File: src/rtl/fan_pwm_driver.sv
// fan_pwm_driver: fan speed PWM generator with period-boundary duty ramping,
// tachometer stall detection with a latched fault, and a rate-limited
// cooler enable.
//
// Ports
//   clk           system clock, rising edge
//   reset         asynchronous active-high reset
//   fan_status    requested speed: 00 off, 01 low (40%), 10 medium (70%), 11 high (100%)
//   cooler_status requested cooler state
//   tach_in       asynchronous tachometer pulse from the fan
//   fault_clear   single-cycle stall-fault acknowledge
//   fan_pwm       registered PWM drive, high while period counter < duty
//   cooler_on     registered cooler drive, changes at most once per COOLER_HOLD cycles
//   duty          current duty in percent, 0..100
//   state         00 OFF, 01 RAMP, 10 HOLD, 11 FAULT
//   fault         latched stall fault
module fan_pwm_driver #(
   parameter int unsigned CLOCK_FREQUENCY = 10000,
   parameter int unsigned RAMP_STEP       = 10,
   parameter int unsigned TACH_TIMEOUT    = CLOCK_FREQUENCY / 2,
   parameter int unsigned COOLER_HOLD     = 1000
) (
   input  logic       clk,
   input  logic       reset,
   input  logic [1:0] fan_status,
   input  logic       cooler_status,
   input  logic       tach_in,
   input  logic       fault_clear,
   output logic       fan_pwm,
   output logic       cooler_on,
   output logic [6:0] duty,
   output logic [1:0] state,
   output logic       fault
);

   localparam int unsigned PERIOD  = 100;
   localparam int unsigned CNT_W   = 7;
   localparam int unsigned DUTY_W  = 7;
   localparam int unsigned RAMP_W  = 8;
   localparam int unsigned STALL_W = (TACH_TIMEOUT < 2) ? 1 : $clog2(TACH_TIMEOUT);
   localparam int unsigned HOLD_W  = (COOLER_HOLD < 1) ? 1 : $clog2(COOLER_HOLD + 1);

   typedef enum logic [1:0] {
      ST_OFF   = 2'b00,
      ST_RAMP  = 2'b01,
      ST_HOLD  = 2'b10,
      ST_FAULT = 2'b11
   } state_t;

   logic [CNT_W-1:0]   r_cnt;
   logic [DUTY_W-1:0]  r_duty;
   logic [DUTY_W-1:0]  r_target;
   logic               r_pwm;
   logic               r_fault;
   logic [STALL_W-1:0] r_stall;
   logic               r_tach_s1;
   logic               r_tach_s2;
   logic               r_tach_d;
   logic               r_cooler;
   logic [HOLD_W-1:0]  r_hold;

   logic               w_bound;
   logic               w_tach_rise;
   logic               w_timeout;
   logic [DUTY_W-1:0]  w_target;
   logic [RAMP_W-1:0]  w_up;
   logic [RAMP_W-1:0]  w_dn;
   logic [DUTY_W-1:0]  w_ramp;
   state_t             w_state;

   assign w_bound     = (r_cnt == CNT_W'(PERIOD - 1));
   assign w_tach_rise = r_tach_s2 & ~r_tach_d;
   // Stall fires on the cycle the timer would reach the limit; a tach edge that same cycle rescues it.
   assign w_timeout   = ~r_fault && (r_duty != '0) && ~w_tach_rise &&
                        (r_stall == STALL_W'(TACH_TIMEOUT - 1));

   // Requested speed to duty percentage
   always_comb begin
      w_target = '0;
      case (fan_status)
         2'b00:   w_target = DUTY_W'(0);
         2'b01:   w_target = DUTY_W'(40);
         2'b10:   w_target = DUTY_W'(70);
         default: w_target = DUTY_W'(100);
      endcase
   end

   // One ramp step toward target, clamped so it never passes the target
   always_comb begin
      w_up   = RAMP_W'(r_duty) + RAMP_W'(RAMP_STEP);
      w_dn   = (RAMP_W'(r_duty) >= RAMP_W'(RAMP_STEP)) ?
               (RAMP_W'(r_duty) - RAMP_W'(RAMP_STEP)) : '0;
      w_ramp = r_duty;
      if (r_duty < r_target) begin
         w_ramp = (w_up > RAMP_W'(r_target)) ? r_target : DUTY_W'(w_up);
      end else if (r_duty > r_target) begin
         w_ramp = (w_dn < RAMP_W'(r_target)) ? r_target : DUTY_W'(w_dn);
      end
   end

   // Reported state, derived from registered values only
   always_comb begin
      w_state = ST_HOLD;
      if (r_fault) begin
         w_state = ST_FAULT;
      end else if ((r_duty == '0) && (r_target == '0)) begin
         w_state = ST_OFF;
      end else if (r_duty != r_target) begin
         w_state = ST_RAMP;
      end
   end

   // PWM period counter and registered PWM compare
   always_ff @(posedge clk or posedge reset) begin
      if (reset) begin
         r_cnt <= '0;
         r_pwm <= 1'b0;
      end else begin
         r_cnt <= w_bound ? '0 : r_cnt + CNT_W'(1);
         r_pwm <= (r_cnt < r_duty);
      end
   end

   // Latched target; duty only moves at the period boundary and is held at 0 while faulted
   always_ff @(posedge clk or posedge reset) begin
      if (reset) begin
         r_target <= '0;
         r_duty   <= '0;
      end else begin
         r_target <= w_target;
         if (w_timeout || r_fault) begin
            r_duty <= '0;
         end else if (w_bound) begin
            r_duty <= w_ramp;
         end
      end
   end

   // Tach synchronizer and rising-edge history
   always_ff @(posedge clk or posedge reset) begin
      if (reset) begin
         r_tach_s1 <= 1'b0;
         r_tach_s2 <= 1'b0;
         r_tach_d  <= 1'b0;
      end else begin
         r_tach_s1 <= tach_in;
         r_tach_s2 <= r_tach_s1;
         r_tach_d  <= r_tach_s2;
      end
   end

   // Stall timer and fault latch; timeout takes priority over an acknowledge
   always_ff @(posedge clk or posedge reset) begin
      if (reset) begin
         r_stall <= '0;
         r_fault <= 1'b0;
      end else begin
         if (r_fault || (r_duty == '0) || w_tach_rise || w_timeout) begin
            r_stall <= '0;
         end else begin
            r_stall <= r_stall + STALL_W'(1);
         end
         if (w_timeout) begin
            r_fault <= 1'b1;
         end else if (fault_clear) begin
            r_fault <= 1'b0;
         end
      end
   end

   // Cooler follows its request only once the hold time since the last change has elapsed
   always_ff @(posedge clk or posedge reset) begin
      if (reset) begin
         r_cooler <= 1'b0;
         r_hold   <= HOLD_W'(COOLER_HOLD);
      end else if (r_hold == HOLD_W'(COOLER_HOLD)) begin
         if (cooler_status != r_cooler) begin
            r_cooler <= cooler_status;
            r_hold   <= '0;
         end
      end else begin
         r_hold <= r_hold + HOLD_W'(1);
      end
   end

   assign fan_pwm   = r_pwm;
   assign cooler_on = r_cooler;
   assign duty      = r_duty;
   assign state     = w_state;
   assign fault     = r_fault;

endmodule

File: config.mk
export PLATFORM = ihp-sg13g2
export DESIGN_NAME = fan_pwm_driver
export DESIGN_NICKNAME = d
export VERILOG_FILES = /design/src/rtl/fan_pwm_driver.sv
export SDC_FILE = /design/constraint.sdc
export NUM_CORES = 1
export LEC_CHECK = 0
export BUFFER_PORTS_ARGS = -buffer_cell sg13g2_buf_4
export CAP_MARGIN = 10
export CORE_AREA = 24 24 119 122
export CTS_CLUSTER_SIZE = 6
export DETAILED_ROUTE_END_ITERATION = 10
export DIE_AREA = 0 0 143 146
export PLACE_DENSITY = 0.8
export SLEW_MARGIN = 20
export SYNTH_ARGS = -nofsm -noshare
export SYNTH_HDL_FRONTEND = slang
export SYNTH_SLANG_ARGS = --single-unit
File: constraint.sdc
create_clock -name clk -period 1.85 [get_ports clk]
set_input_delay 0.2775 -clock clk [delete_from_list [all_inputs] [get_ports clk]]
set_output_delay 0.2775 -clock clk [all_outputs]
set_load 0.05 [all_outputs]
==> run metrics, run 1 <==
# clock sinks=46; # DRC=0; crit start category=register; chip height=between 100 and 150 µm; first-pass GRT wire length=16.6 mm; Synth Instances=359; Hold Crit Class=primary input to register; kind of critical path=register to register; Max Cap Viol=0; CORE AREA=8940 µm²; final setup vio count=0; port bufs=17; initial core utilization=59.3%; initial antenna violation count=0; hpwl dp=approximately 7.6 mm; Skew-Pair Late Insertion Delay=0.22 ns; Arr. time, crit path=1.78 ns; Mapped Nets=366; synth-to-layout area growth=9.83%; Clock Pin Slew Worst Setup and Hold Paths=0.04 ns; Final Power=1.80 mW; Peak supply drop=2.46 mV; Critical R2R Launch=duty[3]; Cell variety after synth=34; worst reg2reg path depth=7; share of the yosys chip area belonging to registers=between 40 and 50%; pwr dens=roughly 310 nW/µm²; hold endpoint=r_tach_s1; Leak Pwr=224 nW; CP Capture Type=register; total CTS buffers=9; GPL Wtd Cong=0.501; Max-slew headroom=85.1%; #FFs+latches synth=46; clk_skew=0.00423 ns; Vias=2708; Tightest Pin Transition=around 0.37 ns; Chip Width=~140 µm; status=completed; num rows=25; required time of the critical path=1.94 ns; setup tns final=0 ns; clk root buf=buf_4; Worst path slowest cell=nand4_1; fin crit period=between 1.5 and 2 ns; share of layout cells above drive strength 1=slightly below 9%; highest clock rate=0.592 GHz; R2R Setup Slk=~0.16 ns; fin nets=approximately 410; pins over their fanout limit=0; hold path start=tach_in; Hold-fix buffers, CTS=0; Syn Std Cell Area=5300 µm²; gr ovfl total=0; Final Hold Fails=0; Ys Warns=1; WHS Path Cells=1; Storage cell area=2250 µm²; multi-input logic area=2800 µm²; CP max stage delay=a little over 0.3 ns; Vias/cell=about 6.7; final period utilization=91.3%; WL final=roughly 10 mm; worst r2r dst=duty[5]; drt wl/cell=roughly 25 µm; Fill cells=452; vias in the first global route=2692; drt pass-1 iters=4; Antenna Nets Post-Route=0; RSZ-0062 raised after global routing=no; initial drt markers=around 360; buffer depth of the longest clock path=2; CTS H-tree lvls=3; IO Pins=19; Post-Place Cells=391; ANT cells=0; cell family with most CP delay=simple AND/OR/NAND/NOR gates; largest net degree at the start of global routing=9; die area=between 20000 and 25000 µm²; non-filler cells, final=slightly above 400; Max Slew Vio Count=0; tapcells inserted=0; Syn Area/Cell=14.8 µm²; worst path cell trace=buf_1 > o21ai_1 > nand4_1 > nand4_1 > nor4_1 > nor4_2 > o21ai_1; GRT Total Usage=6.84%; number of buffers and inverters on the critical path=1; critical path peak fanout=8; TritonCTS clock tree=done
-- placed cells by master (no fill, tap or decap), drive strengths merged --
cell / instances
nor2: 28
nand3b: 3
xor2: 14
nand3: 14
nand4: 12
and3: 3
a221oi: 11
or4: 1
a21oi: 20
buf: 65
tielo: 1
nand2: 35
o21ai: 30
dfrbpq: 46
xnor2: 11
nor4: 11
or2: 4
inv: 18
nand2b: 13
and4: 2
mux2: 4
and2: 12
a21o: 4
a22oi: 7
or3: 5
nor2b: 17
nor3: 13
-- final cells by class --
| class | instances | share of cell area [%] |
|---|---|---|
| multi-input cells | 274 | 48.1 |
| flip-flops and latches | 46 | 38.7 |
| repair buffers | 56 | 9.10 |
| clock buffers | 9 | 2.24 |
| inverters | 16 | 1.50 |
| clock inverters | 2 | 0.187 |
| tie cells | 1 | 0.125 |
-- how the worst max path moves through the flow --
| stage | slack [ns] | start | endpoint | cells after the start |
|---|---|---|---|---|
| final | 0.16 | duty[3] | duty[5] | 7 |
| after detailed placement | 0.14 | duty[1] | duty[5] | 8 |
| after global routing | 0.02 | duty[3] | duty[5] | 9 |
| after global placement | 0.18 | duty[1] | duty[1] | 8 |
| after floorplan | 0.23 | duty[3] | duty[3] | 9 |
| after CTS | 0.06 | duty[3] | state[1] | 6 |
-- routing by layer --
metal | part of all wire, % | vias to the layer above | wire (µm) | global-route usage [%]
Metal1 | - | 1375 | - | -
Metal2 | 50 | 1224 | 5010 | 17.4
Metal3 | 42 | 105 | 4270 | 10.6
Metal5 | 0.45 | - | 45 | 0
Metal4 | 7.2 | 4 | 723 | 0.0652
-- cells in the mapped netlist, drive strengths merged --
cell | n | area share, %
a21o | 4 | 0.96
a21oi | 20 | 3.4
a221oi | 11 | 3.0
a22oi | 7 | 1.4
and2 | 12 | 2.1
and3 | 3 | 0.72
and4 | 2 | 0.55
buf | 22 | 3.5
dfrbpq | 46 | 43
inv | 16 | 1.6
mux2 | 4 | 1.4
nand2 | 35 | 4.8
nand2b | 13 | 2.2
nand3 | 14 | 2.4
nand3b | 3 | 0.72
nand4 | 12 | 2.5
nor2 | 28 | 4.0
nor2b | 17 | 3.0
nor3 | 13 | 2.4
nor4 | 11 | 2.7
o21ai | 30 | 5.1
or2 | 4 | 0.68
or3 | 5 | 1.2
or4 | 1 | 0.27
tielo | 1 | 0.14
xnor2 | 11 | 3.0
xor2 | 14 | 3.8
-- logic make-up (layout without fill, tap and decap cells) --
group,after synthesis,count (layout),synth area share [%]
flops,46,46,42.5
xor+xnor,25,25,6.85
mux,4,4,1.37
buf+inv,38,83,5.10
other cells,1,1,0.137
simple gates,173,173,30.1
compound gates,72,72,14.0
-- registers in the layout, summed over array words and instances (netlist names), 4 cells and up --
register  cells
r_target      4
r_stall      13
duty          6
r_cnt         7
r_hold       10
-- where the power goes --
| part | internal (mW) | total, mW | switching (mW) |
|---|---|---|---|
| clock network | 0.182 | 0.386 | 0.204 |
| registers | 1.32 | 1.32 | 0.00618 |
| logic | 0.0338 | 0.0900 | 0.0561 |
-- per-stage QoR --
step / worst slack, ns / area (µm²) / hold WS (ns) / utilization (%)
after detailed placement: 0.143 / 5630 / 0.188 / 63.0
after floorplan: 0.233 / 5300 / 0.184 / -
final: 0.161 / 5820 / 0.142 / 65.1
after global placement: 0.175 / 5630 / 0.186 / 63.0
after CTS: 0.0610 / 5770 / 0.131 / 64.6
after global routing: 0.0229 / 5820 / 0.112 / 65.1
-- repair_timing --
item / 4_1_cts / 5_1_grt
setup buffers: 0 / 2
gates resized for setup: 0 / 3
setup endpoints to repair: 0 / 3
Note: power is estimated with default switching activity, not from simulation.
==> inputs of run 2 (changes only) <==
--- a/config.mk
+++ b/config.mk
@@ -7,11 +7,10 @@
 export LEC_CHECK = 0
 export BUFFER_PORTS_ARGS = -buffer_cell sg13g2_buf_4
 export CAP_MARGIN = 10
-export CORE_AREA = 24 24 119 122
+export CORE_AREA = 24 24 126 204
 export CTS_CLUSTER_SIZE = 6
 export DETAILED_ROUTE_END_ITERATION = 10
-export DIE_AREA = 0 0 143 146
-export PLACE_DENSITY = 0.8
+export DIE_AREA = 0 0 150 228
 export SLEW_MARGIN = 20
 export SYNTH_ARGS = -nofsm -noshare
 export SYNTH_HDL_FRONTEND = slang
==> run 2 against run 1 <==
Effect of this change:
- non-clock buffer count increased by 6
- power increased by 13%
- clock-buffer cell count unchanged
- clock skew decreased by 0.00091 ns
- critical endpoint is now duty[3]
- largest power group unchanged
==> run metrics, run 2 (synthesized netlist as in run 1, its figures left out) <==
chip height=228 µm (+56%); Vias=2779 (+2.6%); CP Launch Point=duty[3]; Clock Pin Slew Worst Setup and Hold Paths=0.03 ns (about the same); pwr dens=342 nW/µm² (+11%); most common cell after layout, fill and taps aside=dfrbpq_1; CTS H-tree lvls=3 (unchanged); crit path to=duty[3]; CORE AREA=17700 µm² (+98%); most frequent cells in the layout=dfrbpq_1 (46), buf_1 (39), nand2_1 (35); port bufs=17 (unchanged); crit start category=register; Max Slew Vio Count=0 (unchanged); drt pass-1 iters=4 (unchanged); max reg flops=13 (unchanged); clk_skew=0.00332 ns (-0.000910 ns); final period utilization=95.0% (+3.7 points); kind of critical path=register to register; # clock sinks=46 (unchanged); final instance area=5930 µm² (+2.0%); drt wl/cell=26.6 µm (+7.2%); initial core utilization=30.0% (-29 points); status=completed; required time of the critical path=1.90 ns (-0.04 ns); Hold-fix buffers, CTS=0 (unchanged); Final Hold Fails=0 (unchanged); fin crit period=1.76 ns (+0.0686 ns); Tightest Pin Transition=0.541 ns (+0.169 ns); Critical R2R Launch=duty[3]; worst reg2reg path depth=7 (unchanged); initial drt markers=184 (-48%); gr ovfl total=0 (unchanged); CP max stage delay=0.45 ns (+0.14 ns); largest net degree at the start of global routing=9 (unchanged); multi-input logic area=2780 µm² (-0.78%); critical path peak fanout=7 (-1); top flop regs=r_stall (13), r_hold (10), r_cnt (7); hold_ws=0.192 ns (+0.0500 ns); Crit path top cell by count=a221oi_1; TritonCTS clock tree=done; worst r2r dst=duty[3]; Chip Width=150 µm (+4.9%); ANT cells=0 (unchanged); Max Cap Viol=0 (unchanged); Placement Cell Area=5680 µm² (+0.90%); GRT Total Usage=4.45% (-2.4 points); fin nets=417 (+1.5%); final setup vio count=0 (unchanged); post-route setup slack=0.0926 ns (-0.0686 ns); initial antenna violation count=0 (unchanged); Antenna Nets Post-Route=0 (unchanged); Arr. time, crit path=1.81 ns (+0.03 ns); IO Pins=19 (unchanged); Largest Register=r_stall; Leak Pwr=757 nW (+240%); vias in the first global route=2564 (-4.8%); Vias/cell=6.78 (+1.1%); Storage cell area=2250 µm² (unchanged); total CTS buffers=9 (unchanged); highest clock rate=0.569 GHz (-3.9%); RSZ-0062 raised after global routing=no; tapcells inserted=0 (unchanged); GPL Wtd Cong=0.524 (+4.5%); buffer depth of the longest clock path=2 (unchanged); Hold Crit Class=primary input to register; Skew-Pair Late Insertion Delay=0.17 ns (-0.05 ns); share of layout cells above drive strength 1=9.76% (+0.85 points); Peak supply drop=4.43 mV (+80%); R2R Setup Slk=0.09 ns (-0.07 ns); die area=34200 µm² (+64%); dpl ws=-0.0657 ns (-0.209 ns); Max-slew headroom=78.4% (-6.7 points); hpwl dp=8.79 mm (+15%); synth-to-layout area growth=12.0%; Worst path slowest cell=a221oi_1; first-pass GRT wire length=16.8 mm (+1.0%); clk root buf=buf_8; # DRC=0 (unchanged); worst path cell trace=nor2b_2 > nand4_1 > and3_1 > a221oi_1 > mux2_1 > a221oi_1 > o21ai_1; WL final=10.9 mm (+8.8%); Fill cells=1179 (+160%); CP Capture Type=register; pins over their fanout limit=0 (unchanged); setup tns final=0 ns (unchanged); num rows=46 (+84%)
-- run 2: metal layers --
| layer | vias up | wire length, µm | track usage [%] |
|---|---|---|---|
| Metal5 | - | 2 | 0 |
| Metal4 | 2 | 1320 | 0.983 |
| Metal3 | 132 | 3650 | 5.27 |
| Metal2 | 1260 | 5950 | 12.4 |
| Metal1 | 1385 | - | - |
-- run 2: timing repair --
action | 4_1_cts | 5_1_grt
hold endpoints to repair | 0 | 0
setup endpoints to repair | 1 | 4
gates resized for setup | 1 | 1
pin swaps | 0 | 1
setup buffers | 0 | 2
-- run 2: power breakdown --
group,internal [mW],switching [mW],total [mW]
sequential,1.32,0.00638,1.33
clock,0.361,0.250,0.611
combinational,0.0349,0.0578,0.0928
total,1.72,0.314,2.03
-- run 2: worst min-delay path by stage --
stage,start,to,slack (ns),cells after the start
CTS,tach_in,r_tach_s1,0.18,1
detailed placement,r_tach_s1,r_tach_s2,0.19,0
floorplan,r_tach_s1,r_tach_s2,0.18,0
finish,tach_in,r_tach_s1,0.19,1
global route,tach_in,r_tach_s1,0.17,1
global placement,r_tach_s1,r_tach_s2,0.19,0
-- run 2: area by class of cell --
type / instances / share of cell area [%]
inverters: 16 / 1.47
multi-input cells: 274 / 46.8
repair buffers: 62 / 9.84
tie cells: 1 / 0.122
flip-flops and latches: 46 / 38.0
clock inverters: 2 / 0.183
clock buffers: 9 / 3.58
-- run 2: through the flow --
stage	util (%)	std cells	power [mW]
global placement	32.1	397	1.43
global route	33.5	410	2.08
CTS	33.4	408	2.04
detailed placement	32.1	397	1.43
finish	33.5	410	2.03
floorplan	-	359	1.39
-- run 2: critical path, delay by kind of cell (launching register included) --
family,cells,cell delay (ns)
simple gates,3,0.46
mux,1,0.27
flops,1,0.26
compound gates,3,0.65
==> inputs of run 3 (changes only) <==
==> constraint.sdc (replaced) <==
create_clock -name clk -period 1.85 [get_ports clk]
set_input_delay 0.2775 -clock clk [delete_from_list [all_inputs] [get_ports clk]]
set_output_delay 0.2775 -clock clk [all_outputs]
set_load 0.1 [all_outputs]
==> run 3 against run 2 <==
Effect of this change:
- power grew 0.35%
- clock-buffer cell count is the same
- worst setup slack gained 0.047 ns
- register-to-register slack gained 0.05 ns
- design area shrank 0.70%
- core utilization shrank 0.24 points
- non-clock buffer count shrank 6
- clock power is essentially flat
- hold slack gained 0.0026 ns
- flip-flop and latch count is the same
- die area is the same
- critical endpoint is now duty[5]
==> run metrics, run 3 (synthesized netlist as in run 1, its figures left out) <==
share of layout cells above drive strength 1=9.90% (+0.14 points); final period utilization=92.5% (-2.5 points); number of buffers and inverters on the critical path=2 (+2); largest net degree at the start of global routing=9 (unchanged); Clock Pin Slew Worst Setup and Hold Paths=0.03 ns (about the same); pwr dens=346 nW/µm² (+1.1%); die area=34200 µm² (unchanged); GRT Total Usage=4.66% (+0.21 points); Hold-fix buffers, CTS=0 (unchanged); Tightest Pin Transition=0.426 ns (-0.115 ns); Critical R2R Launch=duty[1]; clk_skew=0.00344 ns (+0.000119 ns); ANT cells=0 (unchanged); Max Cap Viol=0 (unchanged); first-pass GRT wire length=17.7 mm (+5.4%); Peak supply drop=5.11 mV (+15%); Seq pwr share=65.1% (-0.2 points); crit start category=register; Max-slew headroom=83.0% (+4.6 points); port bufs=17 (unchanged); WL final=11.2 mm (+2.3%); Crit path top cell by count=o21ai_1; WHS Path Cells=1 (unchanged); max reg flops=13 (unchanged); Leak Pwr=761 nW (+0.48%); fin nets=411 (-1.4%); Net Sw Power=322 µW (+2.3%); CP Launch Point=duty[1]; IO Pins=19 (unchanged); synth-to-layout area growth=11.2%; Hold Crit Class=primary input to register; required time of the critical path=1.90 ns (about the same); # DRC=0 (unchanged); highest clock rate=0.585 GHz (+2.7%); setup tns final=0 ns (unchanged); CP max stage delay=0.24 ns (-0.21 ns); buffer depth of the longest clock path=2 (unchanged); total CTS buffers=9 (unchanged); CORE AREA=17700 µm² (unchanged); CTS H-tree lvls=3 (unchanged); hold_ws=0.194 ns (+0.00255 ns); Antenna Nets Post-Route=0 (unchanged); initial antenna violation count=0 (unchanged); Vias/cell=6.99 (+3.1%); final setup vio count=0 (unchanged); fin crit period=1.71 ns (-0.0467 ns); drt pass-1 iters=4 (unchanged); Final Hold Fails=0 (unchanged); Largest Register=r_stall; kind of critical path=register to register; critical path peak fanout=8 (+1); Vias=2823 (+1.6%); # Post-CTS Setup Buffers=0 (unchanged); post-cts resize count=0 (-1); most frequent cells in the layout=dfrbpq_1 (46), nand2_1 (35), buf_1 (32); hold path start=tach_in; pins over their fanout limit=0 (unchanged); clk root buf=buf_8; CP Capture Type=register; hpwl dp=8.87 mm (+0.91%); drt wl/cell=27.7 µm (+3.8%); Skew-Pair Late Insertion Delay=0.17 ns (about the same); Fill cells=1170 (-0.76%); chip height=228 µm (unchanged); Chip Width=150 µm (unchanged); # clock sinks=46 (unchanged); worst reg2reg path depth=8 (+1); TritonCTS clock tree=done; gr ovfl total=0 (unchanged); Internal=1.72 mW (about the same); Net Sw Frac=15.8% (+0.30 points); top flop regs=r_stall (13), r_hold (10), r_cnt (7); GPL Wtd Cong=0.514 (-1.8%); status=completed; Worst path slowest cell=o21ai_1; num rows=46 (unchanged); vias in the first global route=2761 (+7.7%); tapcells inserted=0 (unchanged); initial drt markers=204 (+11%); Max Slew Vio Count=0 (unchanged); most common cell after layout, fill and taps aside=dfrbpq_1; Final Power=2.04 mW (+0.35%); Clock power frac=30.0% (about the same); initial core utilization=30.0% (unchanged); combinational group share of total power=4.9% (+0.3 points); worst path cell trace=buf_1 > inv_1 > a221oi_1 > o21ai_1 > o21ai_1 > a221oi_1 > nor4_1 > o21ai_1; Arr. time, crit path=1.76 ns (-0.05 ns); CP Depth=8 (+1); RSZ-0062 raised after global routing=no; cell family with most CP delay=compound AO/OA/AOI/OAI gates
## run 3: final timing paths
| check | to | slack (ns) |
|---|---|---|
| setup / recovery | duty[5] | 0.14 |
| hold / removal | r_tach_s1 | 0.19 |
| setup reg to reg | duty[5] | 0.14 |
| hold reg to reg | r_tach_s2 | 0.20 |
| max in group asynchronous | r_stall[0] | 0.93 |
| min in group asynchronous | r_cnt[2] | 0.45 |
## run 3: cell type report
| type | count | area, µm² | area share (%) |
|---|---|---|---|
| timing repair buffer | 56 | 553 | 9.39 |
| tie | 1 | 7.26 | 0.123 |
| clock inverter | 2 | 10.9 | 0.185 |
| multi-input combinational | 274 | 2770 | 47.0 |
| sequential | 46 | 2250 | 38.2 |
| clock buffer | 9 | 212 | 3.60 |
| inverter | 16 | 87.1 | 1.48 |
## run 3: worst reg2reg max path, stage by stage (launching register included)
cell and delay, ns:
dfrbpq_1 0.20, buf_1 0.20, inv_1 0.17, a221oi_1 0.21, o21ai_1 0.09, o21ai_1 0.24, a221oi_1 0.13, nor4_1 0.23
o21ai_1 0.10
## run 3: power by group through the flow
stage	combinational [mW]	sequential, mW	clock (mW)
2_1_floorplan	0.0642	1.34	0
5_1_grt	0.108	1.33	0.662
3_3_place_gp	0.0989	1.34	0
3_5_place_dp	0.0986	1.34	0
4_1_cts	0.0995	1.33	0.629
6_report	0.100	1.33	0.611
## run 3: metal layers
metal	vias to the layer above	wire, µm	GRT usage (%)
Metal1	1386	-	-
Metal2	1276	5970	12.9
Metal3	159	3720	5.50
Metal4	2	1480	1.13
Metal5	-	1	0
## run 3: metrics by stage
step | instance area (µm²) | util, % | worst slack (ns) | cells
after floorplan | 5300 | - | 0.0379 | 359
after detailed placement | 5670 | 32.0 | 0.165 | 393
after global placement | 5670 | 32.0 | 0.156 | 393
final | 5890 | 33.3 | 0.139 | 404
after global routing | 5890 | 33.3 | 0.0255 | 404
after CTS | 5890 | 33.3 | 0.151 | 404
